==> src/rtl/mem_access_stage.sv <==
// mem_access_stage
// -----------------------------------------------------------------------------
// MEM-stage controller sitting between EX/MEM and MEM/WB. A load or store in
// the stage becomes a single request/acknowledge transaction on the data
// memory bus. The block steers store data onto byte lanes, extracts and
// extends load data, and holds the pipeline in Stall until the access
// completes or times out.
//
// Ports
//   clk, rst             rising-edge clock, synchronous active-high reset
//   MemReadIn/WriteIn    load / store in stage (both set = store)
//   MemSizeIn            00 byte, 01 half, 10 word, 11 illegal
//   MemSignedIn          sign-extend (1) or zero-extend (0) loads
//   ALUResultIn          effective byte address
//   WriteDataIn          right-justified store data
//   MemReq/We/Addr/WData/Be  registered memory request
//   MemAck, MemRData     one-cycle completion pulse with read data
//   ReadData             registered, aligned and extended load result
//   Stall                freeze upstream stages, bubble MEM/WB
//   AddrErr              combinational misalignment / illegal size flag
//   BusErr               one-cycle pulse after a timed-out access
// -----------------------------------------------------------------------------
module mem_access_stage #(
  parameter int unsigned TIMEOUT = 16
) (
  input  logic        clk,
  input  logic        rst,
  input  logic        MemReadIn,
  input  logic        MemWriteIn,
  input  logic [1:0]  MemSizeIn,
  input  logic        MemSignedIn,
  input  logic [31:0] ALUResultIn,
  input  logic [31:0] WriteDataIn,
  output logic        MemReq,
  output logic        MemWe,
  output logic [31:0] MemAddr,
  output logic [31:0] MemWData,
  output logic [3:0]  MemBe,
  input  logic        MemAck,
  input  logic [31:0] MemRData,
  output logic [31:0] ReadData,
  output logic        Stall,
  output logic        AddrErr,
  output logic        BusErr
);

  localparam int unsigned CNT_W = $clog2(TIMEOUT + 1);

  typedef enum logic [1:0] {IDLE, BUSY, DONE} state_e;

  state_e      state_q, state_d;
  logic        req_q, req_d;
  logic        we_q, we_d;
  logic [31:0] addr_q, addr_d;
  logic [31:0] wdata_q, wdata_d;
  logic [3:0]  be_q, be_d;
  logic [31:0] rdata_q, rdata_d;
  logic        buserr_q, buserr_d;
  logic [CNT_W-1:0] cnt_q, cnt_d;
  logic [1:0]  lane_q, lane_d;
  logic [1:0]  size_q, size_d;
  logic        signed_q, signed_d;
  logic        load_q, load_d;

  logic        op;
  logic [31:0] st_wdata;
  logic [3:0]  st_be;
  logic [7:0]  ld_byte;
  logic [15:0] ld_half;
  logic [31:0] ld_ext;

  assign op = MemReadIn | MemWriteIn;

  always_comb begin
    AddrErr = 1'b0;
    if (op) begin
      case (MemSizeIn)
        2'b01:   AddrErr = ALUResultIn[0];
        2'b10:   AddrErr = (ALUResultIn[1:0] != 2'b00);
        2'b11:   AddrErr = 1'b1;
        default: AddrErr = 1'b0;
      endcase
    end
  end

  // Store lane steering: replicate narrow data across the word and let the
  // byte enables pick the lane. Loads always fetch the whole word.
  always_comb begin
    st_wdata = WriteDataIn;
    st_be    = 4'b1111;
    if (MemWriteIn) begin
      case (MemSizeIn)
        2'b00: begin
          st_wdata = {4{WriteDataIn[7:0]}};
          st_be    = 4'b0001 << ALUResultIn[1:0];
        end
        2'b01: begin
          st_wdata = {2{WriteDataIn[15:0]}};
          st_be    = ALUResultIn[1] ? 4'b1100 : 4'b0011;
        end
        default: begin
          st_wdata = WriteDataIn;
          st_be    = 4'b1111;
        end
      endcase
    end
  end

  // Load extraction uses the lane/size/sign captured at request time, since
  // MemAddr itself is word aligned.
  always_comb begin
    case (lane_q)
      2'd0:    ld_byte = MemRData[7:0];
      2'd1:    ld_byte = MemRData[15:8];
      2'd2:    ld_byte = MemRData[23:16];
      default: ld_byte = MemRData[31:24];
    endcase
    ld_half = lane_q[1] ? MemRData[31:16] : MemRData[15:0];
    case (size_q)
      2'b00:   ld_ext = {{24{signed_q & ld_byte[7]}}, ld_byte};
      2'b01:   ld_ext = {{16{signed_q & ld_half[15]}}, ld_half};
      default: ld_ext = MemRData;
    endcase
  end

  // Transaction FSM: IDLE issues, BUSY waits for MemAck or timeout, DONE
  // releases the pipeline for exactly one cycle.
  always_comb begin
    state_d  = state_q;
    req_d    = req_q;
    we_d     = we_q;
    addr_d   = addr_q;
    wdata_d  = wdata_q;
    be_d     = be_q;
    rdata_d  = rdata_q;
    buserr_d = 1'b0;
    cnt_d    = cnt_q;
    lane_d   = lane_q;
    size_d   = size_q;
    signed_d = signed_q;
    load_d   = load_q;
    Stall    = 1'b0;
    case (state_q)
      IDLE: begin
        if (op && !AddrErr) begin
          Stall    = 1'b1;
          req_d    = 1'b1;
          we_d     = MemWriteIn;
          addr_d   = {ALUResultIn[31:2], 2'b00};
          wdata_d  = st_wdata;
          be_d     = st_be;
          lane_d   = ALUResultIn[1:0];
          size_d   = MemSizeIn;
          signed_d = MemSignedIn;
          load_d   = ~MemWriteIn;
          cnt_d    = '0;
          state_d  = BUSY;
        end
      end
      BUSY: begin
        Stall = 1'b1;
        if (MemAck) begin
          req_d   = 1'b0;
          if (load_q) begin
            rdata_d = ld_ext;
          end
          state_d = DONE;
        end else if (cnt_q == CNT_W'(TIMEOUT - 1)) begin
          req_d    = 1'b0;
          buserr_d = 1'b1;
          rdata_d  = '0;
          state_d  = DONE;
        end else begin
          cnt_d = cnt_q + CNT_W'(1);
        end
      end
      DONE: begin
        state_d = IDLE;
      end
      default: begin
        state_d = IDLE;
      end
    endcase
  end

  always_ff @(posedge clk) begin
    if (rst) begin
      state_q  <= IDLE;
      req_q    <= 1'b0;
      we_q     <= 1'b0;
      addr_q   <= '0;
      wdata_q  <= '0;
      be_q     <= '0;
      rdata_q  <= '0;
      buserr_q <= 1'b0;
      cnt_q    <= '0;
      lane_q   <= '0;
      size_q   <= '0;
      signed_q <= 1'b0;
      load_q   <= 1'b0;
    end else begin
      state_q  <= state_d;
      req_q    <= req_d;
      we_q     <= we_d;
      addr_q   <= addr_d;
      wdata_q  <= wdata_d;
      be_q     <= be_d;
      rdata_q  <= rdata_d;
      buserr_q <= buserr_d;
      cnt_q    <= cnt_d;
      lane_q   <= lane_d;
      size_q   <= size_d;
      signed_q <= signed_d;
      load_q   <= load_d;
    end
  end

  assign MemReq   = req_q;
  assign MemWe    = we_q;
  assign MemAddr  = addr_q;
  assign MemWData = wdata_q;
  assign MemBe    = be_q;
  assign ReadData = rdata_q;
  assign BusErr   = buserr_q;

endmodule
==> config.mk <==
export PLATFORM = asap7
export DESIGN_NAME = mem_access_stage
export DESIGN_NICKNAME = d
export VERILOG_FILES = /design/src/rtl/mem_access_stage.sv
export SDC_FILE = /design/constraint.sdc
export NUM_CORES = 1
export LEC_CHECK = 0
export BUFFER_PORTS_ARGS = -buffer_cell BUFx4_ASAP7_75t_R
export CORE_ASPECT_RATIO = 0.75
export CORE_MARGIN = 1
export CORE_UTILIZATION = 48
export CORNER = TC
export DETAILED_ROUTE_END_ITERATION = 10
export PLACE_DENSITY = 0.89
export SYNTH_ARGS = -nofsm -noshare
export SYNTH_HDL_FRONTEND = slang
export SYNTH_SLANG_ARGS = --single-unit
==> constraint.sdc <==
# times in ps, capacitances in fF
create_clock -name clk -period 273 [get_ports clk]
set_clock_uncertainty 5 [all_clocks]
set_input_delay 13.65 -clock clk [delete_from_list [all_inputs] [get_ports clk]]
set_output_delay 13.65 -clock clk [all_outputs]
set_load 10 [all_outputs]
Word-level counts from Yosys, hierarchy flattened
Index checks and enable logic that the tools add are counted.

storage, ports and cells
  register bits after elaboration = 114
  latch bits = 0
  RAM bits = 0
  bits in read-only memories = 0
  input bits = 104
  output and inout bits = 105
  logic and storage cells = 76
  memories kept = 0

operators by class
  $add $sub $neg = 1
  multiply operators = 0
  div/mod/pow operators = 0
  $lt $le $gt $ge = 0
  equal/unequal tests = 13
  shifts and indexed selects = 1
  muxes and demuxes = 28
  bitwise logic cells = 5
  reduce and logical (&&, ||, !) cells = 15

operators with widths
  cell                                              number
  two-way mux 32 bit                                4
  case mux 32 bit (2 select lines)                  2
  case mux 8 bit (3 select lines)                   1
  two-way mux 16 bit                                1
  two-way mux 5 bit                                 3
  case mux 5 bit (2 select lines)                   1
  == test 2 x 1 -> 1 bit (second input constant)    4
  logical NOT 2 bit                                 4
  two-way mux 4 bit                                 2
  case mux 4 bit (2 select lines)                   1
  == test 2 bit (second input constant)             3
  two-way mux 1 bit                                 6
  two-way mux 2 bit                                 3
  inequality test 2 bit (second input constant)     3
  AND reduction 3 bit                               2
  nonzero test 2 bit                                3
  adder 5 x 1 -> 5 bit (second input constant)      1
  == test 5 x 4 -> 1 bit (second input constant)    1
  case mux 1 bit (2 select lines)                   2
  case mux 2 bit (2 select lines)                   1
  AND reduction 2 bit                               2
  AND reduction 4 bit                               1
  left shift 1 x 2 -> 4 bit (first input constant)  1
  inequality test 3 bit (second input constant)     1
  8 further kinds                                   10

Depth between registers and ports, before layout
Gate-level depths: netlist of run 1.

  depth after elaboration = 7
  depth in mapped cells = 8
  mapped depth without buffers = 5

Worst setup path before layout of run 1
No wires, ideal clock.

  path kind = reg-to-reg
  from = register cnt_q[0]
  to = register rdata_q[4] (netlist: ReadData[4])
  setup time = 21.2 ps
  arrival time = 263.6 ps
  required time = 246.8 ps
  slack = -16.8 ps
  cell stages (with the launch flop) = 9
  path buffers = 3
  period minus slack after synthesis = 289.8 ps
  path through = DFFHQNx1 > NOR3x2 > AO31x2 > OA211x2 > BUFx6f > OR2x2 > BUFx6f > BUFx12f > OAI22x1

on the way
  longest elaborated chain between the ends = 3

ends and longest elaborated chain
  element                               line  RTL
  from (decl)                           59    logic [CNT_W-1:0] cnt_q, cnt_d;
  from (signal assigned)                210   cnt_q <= cnt_d;
  == test 5 x 4 -> 1 bit                168   end else if (cnt_q == CNT_W'(TIMEOUT - 1)) begin
  nonzero test 2 bit (no source line)   --
  AND reduction 3 bit (no source line)  --
  to (signal assigned)                  208   rdata_q <= rdata_d;
  to (decl)                             57    logic [31:0] rdata_q, rdata_d;

Every way passes these cells.
A chain may end at the register's enable or synchronous reset.

Final worst setup path of run 1
  from = register state_q[1]
  to = register addr_q[15] (netlist: MemAddr[15])

on the way
  longest elaborated chain between the ends = 2

ends and longest elaborated chain
  element                               line  RTL
  from (decl)                           51    state_e state_q, state_d;
  from (signal assigned)                202   state_q <= state_d;
  logical NOT 2 bit                     143   case (state_q)
  AND reduction 2 bit (no source line)  --
  to (signal assigned)                  205   addr_q <= addr_d;
  to (decl)                             54    logic [31:0] addr_q, addr_d;

Every way passes these cells.

==> results.toml, run 1 <==
[min_path]
min_path_type = "input port to flop"

[setup_path]
crit_path_top_delay_cell = "DFFHQNx1"
crit_arrival_ps = 339
cp_top_family = "compound AO/OA/AOI/OAI gates"
worst-path-max-fanout = 53
r2r_slack_ps = -0.5
cp_slowest_stage_delay_ps = 54
required_ps = 338
path_class = "flop to flop"
worstPathCellList = "OA211x2 -> OAI21x1 -> BUFx3 -> BUFx6f -> OR2x2 -> OA211x2"
crit_path_end_kind = "flop"
path_buf_inv = 2
cp_common_cell = "OA211x2"
worstSetupStartpointType = "flop"

[timing]
tightest_slew_ps = 96.1
rsz0062_at_grt = "yes"
fmax_ghz = 3.66
fin_crit_ps = 273
slew_headroom_pct = 70.0
hold_viol = 0
setup_ws_ps = -0.488
drv_slew = 0
fin_crit_sh_pct = 100
final-setup-viol-count = 2

[yosys]
yosysMostFrequentCell = "INVx1"
yosys_most_used_dff = "DFFHQNx1"
ys_seq_elements = 114
syn_area_um2 = 87.6
synth_cells = 731
ys_top_cells_by_count = "133 x INVx1, 114 x DFFHQNx1, 84 x OA211x2"
ys_warn_count = 1
async_flop_share_pct = 0
synth-seq-area-share_pct = 37.9
avgSynthCellArea_um2 = 0.120
netlist.area_leader.share_pct = 37.9
ys_types = 35
synth_top_cell_by_area = "DFFHQNx1"
synthTopCellsByArea = "DFFHQNx1 38%, OA211x2 11%, AO21x1 7.3%"

[die]
dieWidth_um = 17.6
fp.coreArea_um2 = 181
rows = 43
start_util_pct = 48.5
dieHeight_um = 13.7
io_pins = 209
dieArea_um2 = 241

[clocking]
cts-root-buf = "BUFx4"
cts_inserted_buffers = 17
tritoncts = "built"
clkTransAtPathRegs_ps = 16
ctsLongestPathBuffers = 2
cts_htree_levels = 4
cts_sinks = 114
worstSkewPairLatency_ps = 84

[power]
finalPower_mw = 1.76
clkPwrFrac_pct = 37.6
ir_drop_mv = 8.03
power.density_nw_per_um2 = 13300
p_switching_uw = 564
p_int_mw = 1.19
power.static_leakage_nw = 133
power.share.switching_pct = 32.1
seqPwrFrac_pct = 32.1
combPwrFrac_pct = 30.2

[place]
placed_cell_area_um2 = 110
dpl.hpwl_um = 1620
gp_congestion = 0.597
numPortBuffers = 206

[route]
ant_nets = 0
vias_per_cell = 6.97
dr.pass1.iters = 4
drc_errors = 0
wl_per_cell_um = 2.29
vias = 8672
dr.first_iter.drc_count = 282
wl_um = 2850

[layout]
nets = 1249
final_cell_area_um2 = 132
antenna_cells = 0
fin_util_pct = 73.2
area_growth_pct = 50.8
drive_gt1_share_pct = 58.4

[grt]
grt_pass1_vias = 8082
grtUsageTotal_pct = 13.1
grt_max_degree = 54
grt_overflow = 0
grt_pass1_wl_um = 4070

[run]
maxCapViolCount = 0

[outcome]
violations = "negative setup slack"
status = "finished with violations"
-- power by group through the flow --
stage | registers (mW) | clock network, mW | logic (mW)
2_1_floorplan | 0.575 | 0 | 0.332
3_3_place_gp | 0.578 | 0 | 0.455
3_5_place_dp | 0.578 | 0 | 0.457
4_1_cts | 0.563 | 0.655 | 0.511
5_1_grt | 0.566 | 0.680 | 0.544
6_report | 0.565 | 0.661 | 0.531
-- flip-flops by register name, indices dropped and copies added, names as in the netlist --
name	cells
MemWe	1
BusErr	1
cnt_q	5
MemWData	32
MemReq	1
state_q	2
MemBe	4
size_q	2
load_q	1
ReadData	32
MemAddr	30
signed_q	1
lane_q	2
-- worst register-to-register path: stages, from the launching register on --
cell,delay [ps]
DFFHQNx1,54
OA211x2,46
OAI21x1,13
BUFx3,26
BUFx6f,39
OR2x2,47
OA211x2,29
-- final timing paths --
| kind | from | depth (start not counted) | endpoint |
|---|---|---|---|
| max reg2reg | state_q[1] | 6 | MemAddr[15] |
| max | state_q[1] | 6 | MemAddr[15] |
| min reg2reg | ReadData[14] | 1 | ReadData[14] |
| min | ALUResultIn[8] | 4 | MemAddr[8] |
-- cells by family (layout without fill, tap and decap cells) --
logic type,Yosys count,count (layout),share of synthesized area [%]
xor+xnor,1,1,0.183
compound gates,235,235,30.6
flops,114,114,37.9
simple gates,192,192,19.6
buf+inv,188,614,11.6
other cells,1,2,0.0499
-- cell type report --
class / count / area, um2
inverters: 134 / 5.90
multi-input cells: 428 / 44.3
clock inverters: 9 / 1.15
flip-flops and latches: 114 / 33.3
tie cells: 2 / 0.0875
well taps: 86 / 2.51
repair buffers: 448 / 39.8
clock buffers: 23 / 5.07
fillers: 732 / 48.4
-- through the flow --
step	instances	worst slack, ps	setup TNS, ps	hold slack (ps)
4_1_cts	1227	0.0473	0	0.166
3_3_place_gp	997	8.25	0	40.3
5_1_grt	1244	-6.29	-30.8	0.134
2_1_floorplan	732	-13.5	-133	19.9
3_5_place_dp	997	3.72	0	40.1
6_report	1244	-0.488	-0.711	3.64
-- layout by cell type, fill, tap and decap left out, types with 2 or more instances in the layout --
cell	netlist	routed
AOI221x1	2	2
INVx6	0	5
INVx3	0	2
BUFx24	0	3
AOI22x1	10	10
OR3x1	10	10
OR2x2	61	60
AOI21x1	28	28
AO221x1	2	2
AO22x1	2	2
OA21x2	6	6
BUFx10	0	17
AO21x1	73	73
OA211x2	84	84
BUFx3	3	24
BUFx2	48	209
NOR2x1	6	6
NAND2x2	0	2
OAI22x1	14	14
TIELOx1	1	2
AND2x2	28	28
OAI21x1	2	2
INVx2	1	3
OA222x2	7	7
DFFHQNx1	114	113
AND3x1	15	15
INVx1	133	131
BUFx6f	2	11
OR4x1	6	6
AO32x1	2	2
NAND2x1	62	60
BUFx4	0	206
-- repair_timing --
item / in CTS / in global routing
resized for setup: 3 / 8
pin swaps: 0 / 2
hold buffers: 194 / 14
setup buffers: 4 / 3
endpoints found under the hold margin: 111 / 14
endpoints found under the setup margin: 12 / 28
-- per-layer routing --
metal,routed length [um],track usage (%),vias to the layer above
M5,93,3.00,2
M3,1390,25.8,851
M4,480,7.97,124
M2,882,27.7,4430
M1,-,-,3265
M6,0,0,0
M7,0,0,-
Power figures use the tool's default switching activity.
==> run 2: changes to the inputs <==
--- a/config.mk
+++ b/config.mk
@@ -8,10 +8,10 @@
 export BUFFER_PORTS_ARGS = -buffer_cell BUFx4_ASAP7_75t_R
 export CORE_ASPECT_RATIO = 0.75
 export CORE_MARGIN = 1
-export CORE_UTILIZATION = 48
+export CORE_UTILIZATION = 28
 export CORNER = TC
 export DETAILED_ROUTE_END_ITERATION = 10
-export PLACE_DENSITY = 0.89
+export PLACE_DENSITY = 0.62
 export SYNTH_ARGS = -nofsm -noshare
 export SYNTH_HDL_FRONTEND = slang
 export SYNTH_SLANG_ARGS = --single-unit
==> run 2 against run 1 <==
  * The flow now finishes without violations
  * First-iteration DRC count fell by 32%
  * Non-clock buffer count rose by 10
  * Sequential power barely moved
  * Clock-buffer cell count did not move
  * Critical endpoint is now Stall
  * Largest cell class unchanged
==> results.toml, run 2 (same netlist as run 1, synthesis figures left out) <==
[timing]
tightest_slew_ps = 120
hold_slack_ps = 4.46
setup_ws_ps = 0.530
final-setup-viol-count = 0
tns_ps = 0
fin_crit_ps = 272
fin_crit_sh_pct = 99.8
fmax_ghz = 3.67
rsz0062_at_grt = "yes"
hold_viol = 0
slew_headroom_pct = 62.4
drv_slew = 0

[setup_path]
cp_top_family = "compound AO/OA/AOI/OAI gates"
path_class = "flop to primary output"
path_buf_inv = 2
worstPathCellList = "OA211x2 -> OAI21x1 -> BUFx10 -> NAND2x2 -> BUFx6f"
rr_worst_depth = 5
crit_path_end_kind = "primary output"
cp_slowest_stage_delay_ps = 53
r2r_slack_ps = 7
worstSetupStartpointType = "flop"
timing.rr.start = "lane_q[1]"
crit_arrival_ps = 254
r2r-end = "ReadData[7]"
crit_path_top_delay_cell = "DFFHQNx1"
worst-path-max-fanout = 2
required_ps = 254

[place]
place_ws_ps = 0.574
gp_congestion = 0.569
numPortBuffers = 206
dpl.hpwl_um = 1810
placed_cell_area_um2 = 111

[clocking]
cts_sinks = 114
clkTransAtPathRegs_ps = 15
cts_inserted_buffers = 17
cts_htree_levels = 4
tritoncts = "built"
cts-root-buf = "BUFx4"
worstSkewPairLatency_ps = 86
ctsLongestPathBuffers = 2

[route]
dr_wl_m4_um = 411
vias_per_cell = 6.49
drc_errors = 0
dr.first_iter.drc_count = 193
wl_um = 2720
m2_length_um = 1030
ant_nets = 0
wl_per_cell_um = 2.12
vias = 8307
dr.pass1.iters = 4
wl_m3_um = 1200

[die]
io_pins = 209
fp.coreArea_um2 = 308
dieWidth_um = 22.4
dieHeight_um = 17.3
start_util_pct = 28.5
rows = 56
dieArea_um2 = 388

[power]
ir_drop_mv = 4.75
clkPwrFrac_pct = 37.3
p_int_mw = 1.18
combPwrFrac_pct = 30.3
power.density_nw_per_um2 = 13000
power.share.switching_pct = 32.0
seqPwrFrac_pct = 32.4
p_switching_uw = 556
power.static_leakage_nw = 133

[layout]
fillers = 1521
final_cell_mix = "216 x BUFx2, 207 x BUFx4, 131 x INVx1"
drive_gt1_share_pct = 58.6
nets = 1259
final_cell_area_um2 = 134
antenna_cells = 0
final_common_cell = "BUFx2"
area_growth_pct = 52.6

[grt]
grt_max_degree = 76
grtUsageTotal_pct = 8.47
grt_pass1_wl_um = 4150
grt_overflow = 0
grt_pass1_vias = 8114

[run]
maxCapViolCount = 0

[min_path]
min_path_cells = 5
min_path_type = "input port to flop"
worstHoldStart = "MemRData[11]"
min_to = "ReadData[3]"

[outcome]
status = "completed"
-- run 2: cell count changes in the layout (fill, tap and decap cells not counted), moves of 2 or more --
cell,previous run,this run
CKINVDCx5p33,1,3
BUFx6f,11,6
BUFx2,209,216
BUFx3,24,29
BUFx10,17,21
INVx6,5,0
INVx5,1,5
-- run 2: worst min-delay path, cell delays in order --
cell and delay [ps]:
BUFx2 16, BUFx4 25, OA211x2 31, AOI221x1 11, OAI22x1 10
-- run 2: worst max-delay path by stage --
| stage | to | from | depth (start not counted) | slack (ps) |
|---|---|---|---|---|
| after CTS | Stall | state_q[0] | 5 | -3 |
| after detailed placement | ReadData[19] | size_q[0] | 5 | 0.6 |
| after global routing | Stall | state_q[1] | 5 | -11 |
| after global placement | ReadData[0] | cnt_q[2] | 5 | 7 |
| final | Stall | state_q[1] | 5 | 0.5 |
| after floorplan | ReadData[4] | cnt_q[0] | 8 | -13 |
-- run 2: cell type report --
class,count,area [um2],share of cell area (%)
Timing Repair Buffer,458,40.5,30.3
Sequential cell,114,33.3,24.9
Clock buffer,23,4.93,3.69
Inverter,134,5.90,4.42
Multi-Input combinational cell,428,44.2,33.1
Tie cell,2,0.0875,0.0654
Clock inverter,9,1.55,1.16
Tap cell,112,3.27,2.44
-- run 2: per-stage QoR --
step | power, mW | utilization (%) | cells
2_1_floorplan | 0.907 | - | 732
3_3_place_gp | 1.04 | 35.9 | 1024
3_5_place_dp | 1.04 | 35.9 | 1024
4_1_cts | 1.73 | 43.2 | 1270
5_1_grt | 1.78 | 43.4 | 1280
6_report | 1.74 | 43.4 | 1280
-- run 2: layer usage --
layer  track usage (%)  part of all wire [%]  up-vias
M7                   0                     0        -
M6                   0                     0        0
M5                2.19                   2.9        2
M4                5.47                    15      100
M3                15.6                    44      584
M2                18.5                    38     4336
M1                   -                     -     3285
-- run 2: power by group through the flow --
| stage | Sequential (mW) | Combinational [mW] | Clock [mW] |
|---|---|---|---|
| detailed placement | 0.578 | 0.462 | 0 |
| global placement | 0.578 | 0.463 | 0 |
| floorplan | 0.575 | 0.332 | 0 |
| finish | 0.563 | 0.527 | 0.647 |
| CTS | 0.563 | 0.522 | 0.649 |
| global route | 0.564 | 0.545 | 0.670 |
-- run 2: repair_timing --
item	CTS	global route
setup buffers	4	4
pin swaps	1	2
resized for setup	6	2
endpoints found under the setup margin	11	19
hold buffers	209	5
cloned	1	1
hold endpoints to repair	110	5
